<file path="src/rtl/arith_pkg.sv">
// Shared definitions for the arithmetic library: divider FSM states and
// width helpers.
package arith_pkg;

  typedef enum logic [1:0] {
    IDLE,
    CALC,
    DONE
  } div_state_t;

  // Sliced to the operand width by the user; covers widths up to 64 bits.
  localparam logic [63:0] DIV_ZERO_QUOTIENT = '1;

  function automatic int count_width(input int w);
    return (w > 2) ? $clog2(w) : 1;
  endfunction

endpackage

</file>
<file path="src/rtl/fulladder.sv">
// Single-bit full adder cell shared across the arithmetic library.
module fulladder (
  input  logic a,
  input  logic b,
  input  logic cin,
  output logic sum,
  output logic cout
);

  assign sum  = a ^ b ^ cin;
  assign cout = (a & b) | (cin & (a ^ b));

endmodule

</file>
<file path="src/rtl/ripple_subtractor.sv">
// N-bit subtractor a - b as a + ~b + 1 over a fulladder ripple chain.
// borrow_n_o is the final carry-out: 1 means the difference is non-negative.
module ripple_subtractor #(
  parameter int N = 5
) (
  input  logic [N-1:0] a_i,
  input  logic [N-1:0] b_i,
  output logic [N-1:0] diff_o,
  output logic         borrow_n_o
);

  logic [N:0]   carry;
  logic [N-1:0] b_inv;

  assign carry[0] = 1'b1;
  assign b_inv    = ~b_i;

  for (genvar i = 0; i < N; i++) begin : g_bit
    fulladder u_fa (
      .a   (a_i[i]),
      .b   (b_inv[i]),
      .cin (carry[i]),
      .sum (diff_o[i]),
      .cout(carry[i+1])
    );
  end

  assign borrow_n_o = carry[N];

endmodule

</file>
<file path="src/rtl/restoring_divider.sv">
// Sequential unsigned restoring divider, one quotient bit per clock,
// with a start/done handshake and divide-by-zero short cut.
module restoring_divider
  import arith_pkg::*;
#(
  parameter int W = 4
) (
  input  logic         clk,
  input  logic         rst_n,
  input  logic         start,
  input  logic [W-1:0] dividend,
  input  logic [W-1:0] divisor,
  output logic         busy,
  output logic         done,
  output logic [W-1:0] quotient,
  output logic [W-1:0] remainder,
  output logic         div_by_zero
);

  localparam int CW = count_width(W);

  div_state_t    state_q;
  logic [W-1:0]  r_q, q_q, divisor_q;
  logic [CW-1:0] cnt_q;
  logic          busy_q, done_q, dbz_q;
  logic [W-1:0]  quotient_q, remainder_q;

  logic [W:0]    trial, diff;
  logic          borrow_n;
  logic [W-1:0]  r_d, q_d;
  logic          diff_msb_unused;

  assign trial = {r_q, q_q[W-1]};

  ripple_subtractor #(.N(W + 1)) u_sub (
    .a_i       (trial),
    .b_i       ({1'b0, divisor_q}),
    .diff_o    (diff),
    .borrow_n_o(borrow_n)
  );

  // A kept difference is below the divisor, so its top bit is always zero.
  assign diff_msb_unused = diff[W];
  assign r_d = borrow_n ? diff[W-1:0] : trial[W-1:0];
  assign q_d = {q_q[W-2:0], borrow_n};

  always_ff @(posedge clk or negedge rst_n) begin
    if (!rst_n) begin
      state_q     <= IDLE;
      r_q         <= '0;
      q_q         <= '0;
      divisor_q   <= '0;
      cnt_q       <= '0;
      busy_q      <= 1'b0;
      done_q      <= 1'b0;
      dbz_q       <= 1'b0;
      quotient_q  <= '0;
      remainder_q <= '0;
    end else begin
      case (state_q)
        IDLE: begin
          if (start) begin
            if (divisor != '0) begin
              divisor_q <= divisor;
              r_q       <= '0;
              q_q       <= dividend;
              cnt_q     <= CW'(W - 1);
              busy_q    <= 1'b1;
              state_q   <= CALC;
            end else begin
              quotient_q  <= DIV_ZERO_QUOTIENT[W-1:0];
              remainder_q <= dividend;
              dbz_q       <= 1'b1;
              done_q      <= 1'b1;
              state_q     <= DONE;
            end
          end
        end
        CALC: begin
          r_q <= r_d;
          q_q <= q_d;
          if (cnt_q == '0) begin
            busy_q      <= 1'b0;
            done_q      <= 1'b1;
            quotient_q  <= q_d;
            remainder_q <= r_d;
            dbz_q       <= 1'b0;
            state_q     <= DONE;
          end else begin
            cnt_q <= cnt_q - 1'b1;
          end
        end
        DONE: begin
          done_q  <= 1'b0;
          state_q <= IDLE;
        end
        default: state_q <= IDLE;
      endcase
    end
  end

  assign busy        = busy_q;
  assign done        = done_q;
  assign quotient    = quotient_q;
  assign remainder   = remainder_q;
  assign div_by_zero = dbz_q;

endmodule

</file>
<file path="config.mk">
export PLATFORM = ihp-sg13g2
export DESIGN_NAME = restoring_divider
export DESIGN_NICKNAME = d
export VERILOG_FILES = /design/src/rtl/arith_pkg.sv /design/src/rtl/fulladder.sv /design/src/rtl/ripple_subtractor.sv /design/src/rtl/restoring_divider.sv
export SDC_FILE = /design/constraint.sdc
export NUM_CORES = 1
export LEC_CHECK = 0
export ABC_CLOCK_PERIOD_IN_PS = 2380
export BUFFER_PORTS_ARGS = -buffer_cell sg13g2_buf_2
export CORE_UTILIZATION = 56
export DETAILED_ROUTE_END_ITERATION = 16
export GPL_ROUTABILITY_DRIVEN = 0
export GPL_TIMING_DRIVEN = 0
export PLACE_DENSITY = 0.8
export SETUP_SLACK_MARGIN = 0.1
export SLEW_MARGIN = 0
export SYNTH_ARGS = -nofsm -noshare
export SYNTH_HDL_FRONTEND = slang
export SYNTH_SLANG_ARGS = --single-unit
</file>
<file path="constraint.sdc">
create_clock -name clk -period 2.38 [get_ports clk]
set_input_delay 0.119 -clock clk [delete_from_list [all_inputs] [get_ports clk]]
set_output_delay 0.119 -clock clk [all_outputs]
set_load 0.05 [all_outputs]
</file>
==> out/metrics.yaml, run 1 <==
startpoint_type: "register"
max_clock_freq_ghz: 0.749
power.switching_fraction: 0.364
hold_viol: 0
critical_path_required_ps: 2460
first_global_vias: 1297
finalMaxSlewViolations: 0
cellInternalPower_uw: 1270
switching_power_uw: 725
post_route_setup_tns_ps: 0
power.share.sequential: 0.517
timing.final.crit_period_ps: 1330
layoutNonFillerInstCount: 192
power-per-cell-area_nw_per_um2: 696
distinct_cells_synth: 27
share_clk_of_total_power: 0.069
timing.final.crit_share: 0.561
cts-hold-fix-buffers: 0
post-cts-setup-buffers: 0
cts-resized-gates: 0
cts.htree.levels: 2
global_route.usage.total: 0.0685
combinationalPowerShare: 0.414
final-setup-viol-count: 0
cellLeakagePower_uw: 0.104
critical_path_arrival_ps: 1420
die_height_um: 103
die_w_um: 103
slew-limit-headroom: 0.893
clk_path_buf_depth: 2
drive_gt1_frac: 0.182
synth_seq_area_share: 0.517
wirelength_um: 4770
path_clk_slew_ps: 80
rsz0062_at_grt: "false"
io_buffer_count: 21
layout.core_utilization: 0.662
worstRegToRegCells: 7
kind_of_capture_point_of_the_worst_setup_path: "register"
vdd.ir_drop.worst_mv: 5.63
leading_cell_type_in_the_layout_fill_and_taps_excluded: "sg13g2_buf_2"
drt_iter0_markers: 95
top_cell_type_s_share_of_synthesized_area: 0.517
postSynthCellCount: 157
post-route-drc-count: 0
timing.setup.critical_path_class: "register to register"
syn_nets: 168
num_io_pins: 22
placement_rows: 17
critPathCapture: "remainder[3]$_DFFE_PN0P_"
run_status: "finished clean"
timing.hold.worst_path_depth: 2
route.detailed.wl_per_inst_um: 24.8
hpwl_um: 3810
grt_remaining_overflow: 0
num_tap_cells: 0
numClockSinks: 27
initial_core_util: 0.593
grt_first_pass_wirelength_um: 7940
worst_r2r_startpoint: "state_q[0]$_DFFE_PN0P_"
synth_top_cell_by_area: "sg13g2_dfrbpq_1"
synth.area.top_cells: "sg13g2_dfrbpq_1 (52%), sg13g2_o21ai_1 (6.0%), sg13g2_nand2_1 (4.3%), sg13g2_mux2_1 (4.3%), sg13g2_a22oi_1 (3.8%)"
cts_inserted_buffers: 5
cap_viol_max_count: 0
clk_latency_ps: 220
mostFrequentLayoutCells: "sg13g2_buf_2 (29), sg13g2_dfrbpq_1 (27), sg13g2_inv_1 (18)"
syn_area_um2: 2560
via_count: 1255
critical_path_fanouts_max: 8
vias_per_cell: 6.54
area_growth_pct: 11.7
worst_clock_skew_ps: 10.7
synth_warnings: 1
power.total_uw: 1990
core_region_area_um2: 4320
r2r_setup_slack_ps: 1050
critical_path_source: "state_q[0]$_DFFE_PN0P_"
die_area_um2: 10500
design.final.nets: 204
avgSynthCellArea_um2: 16.3
drt-pass1-iter-count: 4
place_worst_setup_slack_ps: 1100
cts_tree: "done"
antenna-diode-count: 0
pin_count_of_the_biggest_net_entering_global_routing: 9
worst-slew-pin-transition_ps: 269
cts_root_buf: "sg13g2_buf_2"
grt_antenna_before_repair: 0
worst_flop_to_flop_path_endpoint: "remainder[3]$_DFFE_PN0P_"
final_critical_path_setup_slack_ps: 1050
register_bit_total_from_synthesis: 27
number_of_antenna_violating_nets_in_the_routed_design: 0
fanout_violations: 0
dp_cells: 186
hold_path.class: "input port to register"
[how the worst min path moves through the flow]
stage | startpoint | to | slack (ps)
floorplan | rst_n | busy$_DFFE_PN0P_ | 220
global placement | quotient[2]$_DFFE_PN0P_ | quotient[2]$_DFFE_PN0P_ | 270
detailed placement | quotient[1]$_DFFE_PN0P_ | quotient[1]$_DFFE_PN0P_ | 280
CTS | divisor[3] | divisor_q[3]$_DFFE_PN0P_ | 80
global route | divisor[2] | divisor_q[2]$_DFFE_PN0P_ | 60
finish | divisor[3] | divisor_q[3]$_DFFE_PN0P_ | 90
[cells by family after synthesis]
family / Yosys count / share of synthesized area
flops: 27 / 0.517
mux: 6 / 0.0425
xor+xnor: 3 / 0.0170
compound gates: 40 / 0.161
simple gates: 59 / 0.208
buf+inv: 22 / 0.0553
[layout make-up]
cell class	count	area [µm²]
inverters	17	92.5
flip-flops and latches	27	1320
repair buffers	29	249
plain buffers	5	49.0
multi-input cells	108	1100
clock buffers	5	45.4
fillers	227	1460
clock inverters	1	5.44
[per-layer routing]
metal | vias to the layer above | global-route usage | wire (µm)
Metal4 | 0 | 0.000464 | 196
Metal5 | - | 0 | 0
Metal1 | 635 | - | -
Metal3 | 38 | 0.0989 | 1930
Metal2 | 582 | 0.187 | 2640
[power groups by stage]
stage | logic [µW] | registers, µW | clock network, µW
2_1_floorplan | 470 | 1150 | 0
3_3_place_gp | 777 | 1030 | 0
3_5_place_dp | 821 | 1040 | 0
4_1_cts | 825 | 1030 | 141
5_1_grt | 903 | 1050 | 157
6_report | 825 | 1030 | 137
[critical path: stages, from the launching register on]
cell and delay, ps:
sg13g2_dfrbpq_1 220, sg13g2_buf_2 100, sg13g2_buf_1 160, sg13g2_nand2b_1 170, sg13g2_or4_1 190, sg13g2_a221oi_1 150, sg13g2_nor3_1 110, sg13g2_a22oi_1 100
[registers in the layout, summed over array words and instances (netlist names)]
register,cells
state_q,2
divisor_q,4
r_q,4
div_by_zero,1
busy,1
done,1
quotient,4
remainder,4
q_q,4
cnt_q,2
[synthesized netlist by cell type]
master and n:
sg13g2_dfrbpq_1 27, sg13g2_o21ai_1 17, sg13g2_nor4_1 2, sg13g2_nor2b_2 3
sg13g2_nor3_1 6, sg13g2_buf_1 1, sg13g2_buf_2 3, sg13g2_nand2b_1 5
sg13g2_or3_1 1, sg13g2_mux2_1 6, sg13g2_buf_4 1, sg13g2_or4_1 1
sg13g2_xnor2_1 3, sg13g2_nor2b_1 8, sg13g2_inv_1 17, sg13g2_nand4_1 3
sg13g2_a21oi_1 8, sg13g2_nand2b_2 1, sg13g2_nand2_1 15, sg13g2_nand3_1 1
sg13g2_a21oi_2 1, sg13g2_a221oi_1 5, sg13g2_or2_1 2, sg13g2_and2_1 2
sg13g2_nor2_1 8, sg13g2_a22oi_1 9, sg13g2_nand3b_1 1
[metrics by stage]
stage	hold WS, ps	cell area (µm²)
floorplan	216	2560
global placement	275	2750
detailed placement	277	2810
CTS	82.7	2860
global route	63.2	2860
finish	93.4	2860
No activity file was read; power rests on OpenSTA's default activity.
==> run 2: changes to the inputs <==
--- a/config.mk
+++ b/config.mk
@@ -5,13 +5,13 @@
 export SDC_FILE = /design/constraint.sdc
 export NUM_CORES = 1
 export LEC_CHECK = 0
-export ABC_CLOCK_PERIOD_IN_PS = 2380
+export ABC_CLOCK_PERIOD_IN_PS = 1200
 export BUFFER_PORTS_ARGS = -buffer_cell sg13g2_buf_2
-export CORE_UTILIZATION = 56
+export CORE_UTILIZATION = 51
 export DETAILED_ROUTE_END_ITERATION = 16
 export GPL_ROUTABILITY_DRIVEN = 0
 export GPL_TIMING_DRIVEN = 0
-export PLACE_DENSITY = 0.8
+export PLACE_DENSITY = 0.77
 export SETUP_SLACK_MARGIN = 0.1
 export SLEW_MARGIN = 0
 export SYNTH_ARGS = -nofsm -noshare
==> constraint.sdc (replaced) <==
create_clock -name clk -period 1.2 [get_ports clk]
set_input_delay 0.06 -clock clk [delete_from_list [all_inputs] [get_ports clk]]
set_output_delay 0.06 -clock clk [all_outputs]
set_load 0.05 [all_outputs]
==> out/metrics.yaml, run 2 (synthesized netlist as in run 1, its figures left out) <==
die_w_um: 106  # +3.2%
mostFrequentLayoutCells: "sg13g2_buf_1 (29), sg13g2_buf_2 (27), sg13g2_inv_1 (18)"
grt_remaining_overflow: 0  # unchanged
cts_inserted_buffers: 5  # unchanged
power-per-cell-area_nw_per_um2: 1390  # +99%
share_clk_of_total_power: 0.075  # +0.006
route.detailed.wl_per_inst_um: 24.3  # -2.1%
placement_rows: 18  # +1
drive_gt1_frac: 0.288  # +0.105
global_route.usage.total: 0.0662  # -0.00229
wl_metal3_um: 2170  # +12%
initial_core_util: 0.533  # -0.0596
clk_latency_ps: 190  # -30 ps
number_of_antenna_violating_nets_in_the_routed_design: 0  # unchanged
num_io_pins: 22  # unchanged
grt_antenna_before_repair: 0  # unchanged
min-delay-start: "divisor[3]"
pin_count_of_the_biggest_net_entering_global_routing: 9  # unchanged
die_height_um: 106  # +3.2%
fanout_violations: 0  # unchanged
timing.hold.worst_path_depth: 2  # unchanged
cellInternalPower_uw: 2860  # +130%
critical_path_required_ps: 1260  # -1200 ps
slew-limit-headroom: 0.885  # -0.00723
grt_first_pass_wirelength_um: 8110  # +2.1%
worst_hold_path.endpoint: "divisor_q[3]$_DFFE_PN0P_"
timing.setup.critical_path_class: "register to register"
antenna-diode-count: 0  # unchanged
startpoint_type: "register"
finalMaxSlewViolations: 0  # unchanged
power.share.sequential: 0.469  # -0.048
leading_cell_type_in_the_layout_fill_and_taps_excluded: "sg13g2_buf_1"
vias_per_cell: 6.47  # -1.0%
cts.htree.levels: 2  # unchanged
drt_iter0_markers: 80  # -16%
fillCellCount: 241  # +6.2%
timing.final.crit_share: 0.971  # +0.411
numClockSinks: 27  # unchanged
critPathSlowestCell: "sg13g2_or4_1"
design.final.nets: 231  # +13%
worstRegToRegCells: 7  # unchanged
cts_root_buf: "sg13g2_buf_4"
path_clk_slew_ps: 40  # -40 ps
timing.hold.ws_ps: 68.2  # -25.2 ps
cp_cell_sequence: "buf_2 -> buf_8 -> nand2b_2 -> or4_1 -> a221oi_1 -> nor3_2 -> a22oi_1"
combinationalPowerShare: 0.455  # +0.041
die_area_um2: 11200  # +6.4%
area_growth_pct: 25.0
post-route-drc-count: 0  # unchanged
critical_path.max_stage_delay_ps: 220  # about the same
io_buffer_count: 21  # unchanged
place_worst_setup_slack_ps: -86.5  # -1190 ps
clk_path_buf_depth: 2  # unchanged
final_critical_path_setup_slack_ps: 34.2  # -1010 ps
hold_viol: 0  # unchanged
drt-pass1-iter-count: 4  # unchanged
rsz0062_at_grt: "true"
worst_r2r_startpoint: "state_q[0]$_DFFE_PN0P_"
max_clock_freq_ghz: 0.858  # +14%
kind_of_capture_point_of_the_worst_setup_path: "register"
timing.final.crit_period_ps: 1170  # -169 ps
cts_tree: "done"
wirelength_metal2_um: 2820  # +6.7%
switching_power_uw: 1570  # +120%
hold_path.class: "input port to register"
critical_path_arrival_ps: 1230  # -190 ps
worst_clock_skew_ps: 5.73  # -4.93 ps
first_global_vias: 1304  # +0.54%
vdd.ir_drop.worst_mv: 10.9  # +94%
wirelength_um: 5320  # +12%
cellLeakagePower_uw: 0.119  # +14%
routed-wl-metal4_um: 336  # +71%
worst-slew-pin-transition_ps: 288  # +18.1 ps
r2r_setup_slack_ps: 30  # -1010 ps
core_region_area_um2: 4800  # +11%
run_status: "finished clean"
critical_path_fanouts_max: 8  # unchanged
num_tap_cells: 0  # unchanged
worst_flop_to_flop_path_endpoint: "remainder[3]$_DFFE_PN0P_"
hpwl_um: 3770  # -0.88%
cap_viol_max_count: 0  # unchanged
final-setup-viol-count: 0  # unchanged
critical_path_source: "state_q[0]$_DFFE_PN0P_"
via_count: 1417  # +13%
power.switching_fraction: 0.355  # -0.00898
## run 2: changes by cell type in the layout (fill, tap and decap cells not counted), moves of 8 or more
cell,delta
sg13g2_buf_1,+20
sg13g2_dfrbpq_1,-12
sg13g2_dfrbpq_2,+12
sg13g2_buf_4,+8
## run 2: timing repair
action                                  in CTS  in global routing
pin swaps                                    3                 13
gates resized for setup                     15                 15
hold buffers                                 0                  0
hold endpoints to repair                     0                  0
endpoints found under the setup margin      14                 12
setup buffers                               12                 15
## run 2: power groups by stage
stage	Clock, µW	Combinational (µW)	Sequential [µW]
after floorplan	0	932	2280
after global placement	0	1540	2040
after detailed placement	0	1630	2070
after CTS	344	1810	2070
after global routing	371	2190	2120
final	335	2020	2080
## run 2: metal layers
layer | vias to the layer above | track usage | part of all wire
Metal3 | 68 | 0.0944 | 0.41
Metal2 | 661 | 0.181 | 0.53
Metal5 | - | 0 | 0
Metal1 | 688 | - | -
Metal4 | 0 | 0 | 0.063
## run 2: layout make-up
cell class,count,area [µm²],area share
timing repair buffer,56,481,0.150
sequential,27,1340,0.420
inverter,17,92.5,0.0289
buffer,5,56.2,0.0176
clock inverter,1,5.44,0.00170
multi-input combinational,108,1150,0.359
clock buffer,5,72.6,0.0227
## run 2: worst max path at each step
stage                                to  slack, ps  cells past startpoint
6_report       remainder[3]$_DFFE_PN0P_         30                      7
5_1_grt        remainder[2]$_DFFE_PN0P_        -30                      6
4_1_cts        remainder[2]$_DFFE_PN0P_        100                      6
3_5_place_dp         q_q[0]$_DFFE_PN0P_        -90                      8
3_3_place_gp   remainder[0]$_DFFE_PN0P_         40                      5
2_1_floorplan  remainder[0]$_DFFE_PN0P_        190                      5
## run 2: per-stage QoR
| stage | TNS [ps] | std cells | area (µm²) | utilization | power [µW] |
|---|---|---|---|---|---|
| detailed placement | -312 | 186 | 2810 | 0.585 | 3690 |
| global route | -30.1 | 219 | 3200 | 0.667 | 4680 |
| CTS | 0 | 204 | 3030 | 0.632 | 4230 |
| global placement | 0 | 178 | 2750 | 0.573 | 3580 |
| floorplan | 0 | 157 | 2560 | - | 3220 |
| finish | 0 | 219 | 3200 | 0.667 | 4440 |
## run 2: critical path, delay by kind of cell, from the launching register on
kind                   cells  cell delay (ps)
and+or+nand+nor            3              380
DFF                        1              200
buffers and inverters      2              190
AOI/OAI and AO/OA          2              260
==> run 3: changes to the inputs <==
--- a/config.mk
+++ b/config.mk
@@ -7,11 +7,13 @@
 export LEC_CHECK = 0
 export ABC_CLOCK_PERIOD_IN_PS = 1200
 export BUFFER_PORTS_ARGS = -buffer_cell sg13g2_buf_2
-export CORE_UTILIZATION = 51
+export CELL_PAD_IN_SITES_DETAIL_PLACEMENT = 0
+export CELL_PAD_IN_SITES_GLOBAL_PLACEMENT = 1
+export CORE_UTILIZATION = 40
 export DETAILED_ROUTE_END_ITERATION = 16
 export GPL_ROUTABILITY_DRIVEN = 0
 export GPL_TIMING_DRIVEN = 0
-export PLACE_DENSITY = 0.77
+export PLACE_DENSITY_LB_ADDON = 0.1
 export SETUP_SLACK_MARGIN = 0.1
 export SLEW_MARGIN = 0
 export SYNTH_ARGS = -nofsm -noshare
==> out/metrics.yaml, run 3 (synthesized netlist as in run 1, its figures left out) <==
hpwl_um: 3810  # +1.1%
switching_power_uw: 1590  # +1.2%
critical_path_required_ps: 1270  # about the same
critical_path_arrival_ps: 1190  # -40 ps
r2r_setup_slack_ps: 70  # +40 ps
power-per-cell-area_nw_per_um2: 1380  # -0.51%
worst-slew-pin-transition_ps: 244  # -43.1 ps
cap_viol_max_count: 0  # unchanged
cts_tree: "done"
cts_root_buf: "sg13g2_buf_4"
clk_latency_ps: 190  # about the same
initial_core_util: 0.425  # -0.108
wl_metal3_um: 2380  # +9.8%
cellInternalPower_uw: 2950  # +3.1%
die_area_um2: 13200  # +18%
pin_count_of_the_biggest_net_entering_global_routing: 9  # unchanged
numClockSinks: 27  # unchanged
num_tap_cells: 0  # unchanged
clk_path_buf_depth: 2  # unchanged
fillCellCount: 357  # +48%
finalMaxSlewViolations: 0  # unchanged
finish.instance_area_um2: 3290  # +2.9%
rsz0062_at_grt: "true"
drt_iter0_markers: 94  # +18%
hold_viol: 0  # unchanged
drive_gt1_frac: 0.281  # -0.00697
leading_cell_type_in_the_layout_fill_and_taps_excluded: "sg13g2_buf_1"
power.switching_fraction: 0.350  # -0.00439
grt_first_pass_wirelength_um: 8510  # +5.0%
cts_inserted_buffers: 5  # unchanged
timing.final.crit_period_ps: 1130  # -37.5 ps
vias_per_cell: 6.06  # -6.3%
wirelength_um: 5360  # +0.64%
first_global_vias: 1365  # +4.7%
wirelength_metal2_um: 2790  # -1.1%
route.detailed.wl_per_inst_um: 23.5  # -3.3%
post-route-drc-count: 0  # unchanged
cts.htree.levels: 2  # unchanged
vdd.ir_drop.worst_mv: 7.96  # -27%
io_buffer_count: 21  # unchanged
grt_antenna_before_repair: 0  # unchanged
layout.core_utilization: 0.547  # -0.120
kind_of_capture_point_of_the_worst_setup_path: "register"
mostFrequentLayoutCells: "sg13g2_buf_1 (36), sg13g2_buf_2 (28), sg13g2_inv_1 (18)"
via_count: 1382  # -2.5%
run_status: "finished clean"
drt-pass1-iter-count: 4  # unchanged
core_region_area_um2: 6020  # +25%
fanout_violations: 0  # unchanged
max_clock_freq_ghz: 0.886  # +3.3%
antenna-diode-count: 0  # unchanged
power.share.sequential: 0.457  # -0.012
startpoint_type: "register"
number_of_antenna_violating_nets_in_the_routed_design: 0  # unchanged
timing.final.crit_share: 0.940  # -0.0313
die_height_um: 115  # +8.6%
placement_rows: 20  # +2
die_w_um: 115  # +8.6%
routed-wl-metal4_um: 189  # -44%
sequential_cell_area_um2: 1340  # -0.27%
hold_path.class: "input port to register"
area_growth_pct: 28.7
share_clk_of_total_power: 0.077  # +0.002
design.final.nets: 240  # +3.9%
worst_clock_skew_ps: 4.03  # -1.70 ps
slew-limit-headroom: 0.903  # +0.0172
cellLeakagePower_uw: 0.186  # +56%
grt_remaining_overflow: 0  # unchanged
num_io_pins: 22  # unchanged
path_clk_slew_ps: 50  # about the same
timing.setup.critical_path_class: "register to register"
area_used_by_multi_input_combinational_logic_um2: 1150  # +0.47%
critical_path_fanouts_max: 4  # -4
global_route.usage.total: 0.0591  # -0.00717
final-setup-viol-count: 0  # unchanged
combinationalPowerShare: 0.466  # +0.011
postPlaceCellArea_um2: 2810  # unchanged
==> run 3: path summary, 6_finish.rpt <==
kind	start	end	cells after the start
hold reg to reg	q_q[1]$_DFFE_PN0P_	q_q[1]$_DFFE_PN0P_	2
min in group asynchronous	rst_n	state_q[1]$_DFFE_PN0P_	2
setup reg to reg	r_q[1]$_DFFE_PN0P_	remainder[3]$_DFFE_PN0P_	9
setup / recovery	r_q[1]$_DFFE_PN0P_	remainder[3]$_DFFE_PN0P_	9
max in group asynchronous	rst_n	quotient[0]$_DFFE_PN0P_	3
hold / removal	divisor[1]	divisor_q[1]$_DFFE_PN0P_	2
==> run 3: cell type report <==
| class | instances | area share |
|---|---|---|
| Timing Repair Buffer | 65 | 0.167 |
| Sequential cell | 27 | 0.407 |
| Clock inverter | 1 | 0.00165 |
| Clock buffer | 5 | 0.0220 |
| Buffer | 5 | 0.0237 |
| Multi-Input combinational cell | 108 | 0.350 |
| Inverter | 17 | 0.0281 |
==> run 3: per-stage QoR <==
stage                     cells  total power [µW]  hold WS (ps)  worst slack (ps)  TNS [ps]
after floorplan             157              3220           157               189         0
after global placement      178              3610           260              35.6         0
after detailed placement    186              3690           264              -114      -517
after CTS                   204              4220          53.9              61.3         0
after global routing        228              4840          45.2             -12.4     -12.4
final                       228              4550          61.9              71.8         0
==> run 3: timing repair <==
action | CTS | global route
setup buffers | 12 | 24
pin swaps | 6 | 12
hold buffers | 0 | 0
setup endpoints to repair | 14 | 15
gates resized for setup | 15 | 18
==> run 3: worst max-delay path, stage by stage, from the launching register on <==
cell and delay (ps):
sg13g2_dfrbpq_2 200, sg13g2_nand2b_2 120, sg13g2_buf_1 80, sg13g2_buf_1 60, sg13g2_buf_1 60, sg13g2_buf_1 70, sg13g2_buf_1 70, sg13g2_a221oi_1 180
sg13g2_nor3_2 90, sg13g2_a22oi_1 70
==> run 3: power groups by stage <==
stage	clock network, µW	logic, µW	registers [µW]
after global placement	0	1560	2050
final	349	2120	2080
after CTS	358	1800	2070
after floorplan	0	932	2280
after detailed placement	0	1620	2070
after global routing	398	2310	2130
==> run 3: metal layers <==
| layer | share of wire | global-route usage | vias up |
|---|---|---|---|
| Metal5 | 0 | 0 | - |
| Metal4 | 0.035 | 0 | 0 |
| Metal3 | 0.44 | 0.0965 | 41 |
| Metal2 | 0.52 | 0.145 | 632 |
| Metal1 | - | - | 709 |
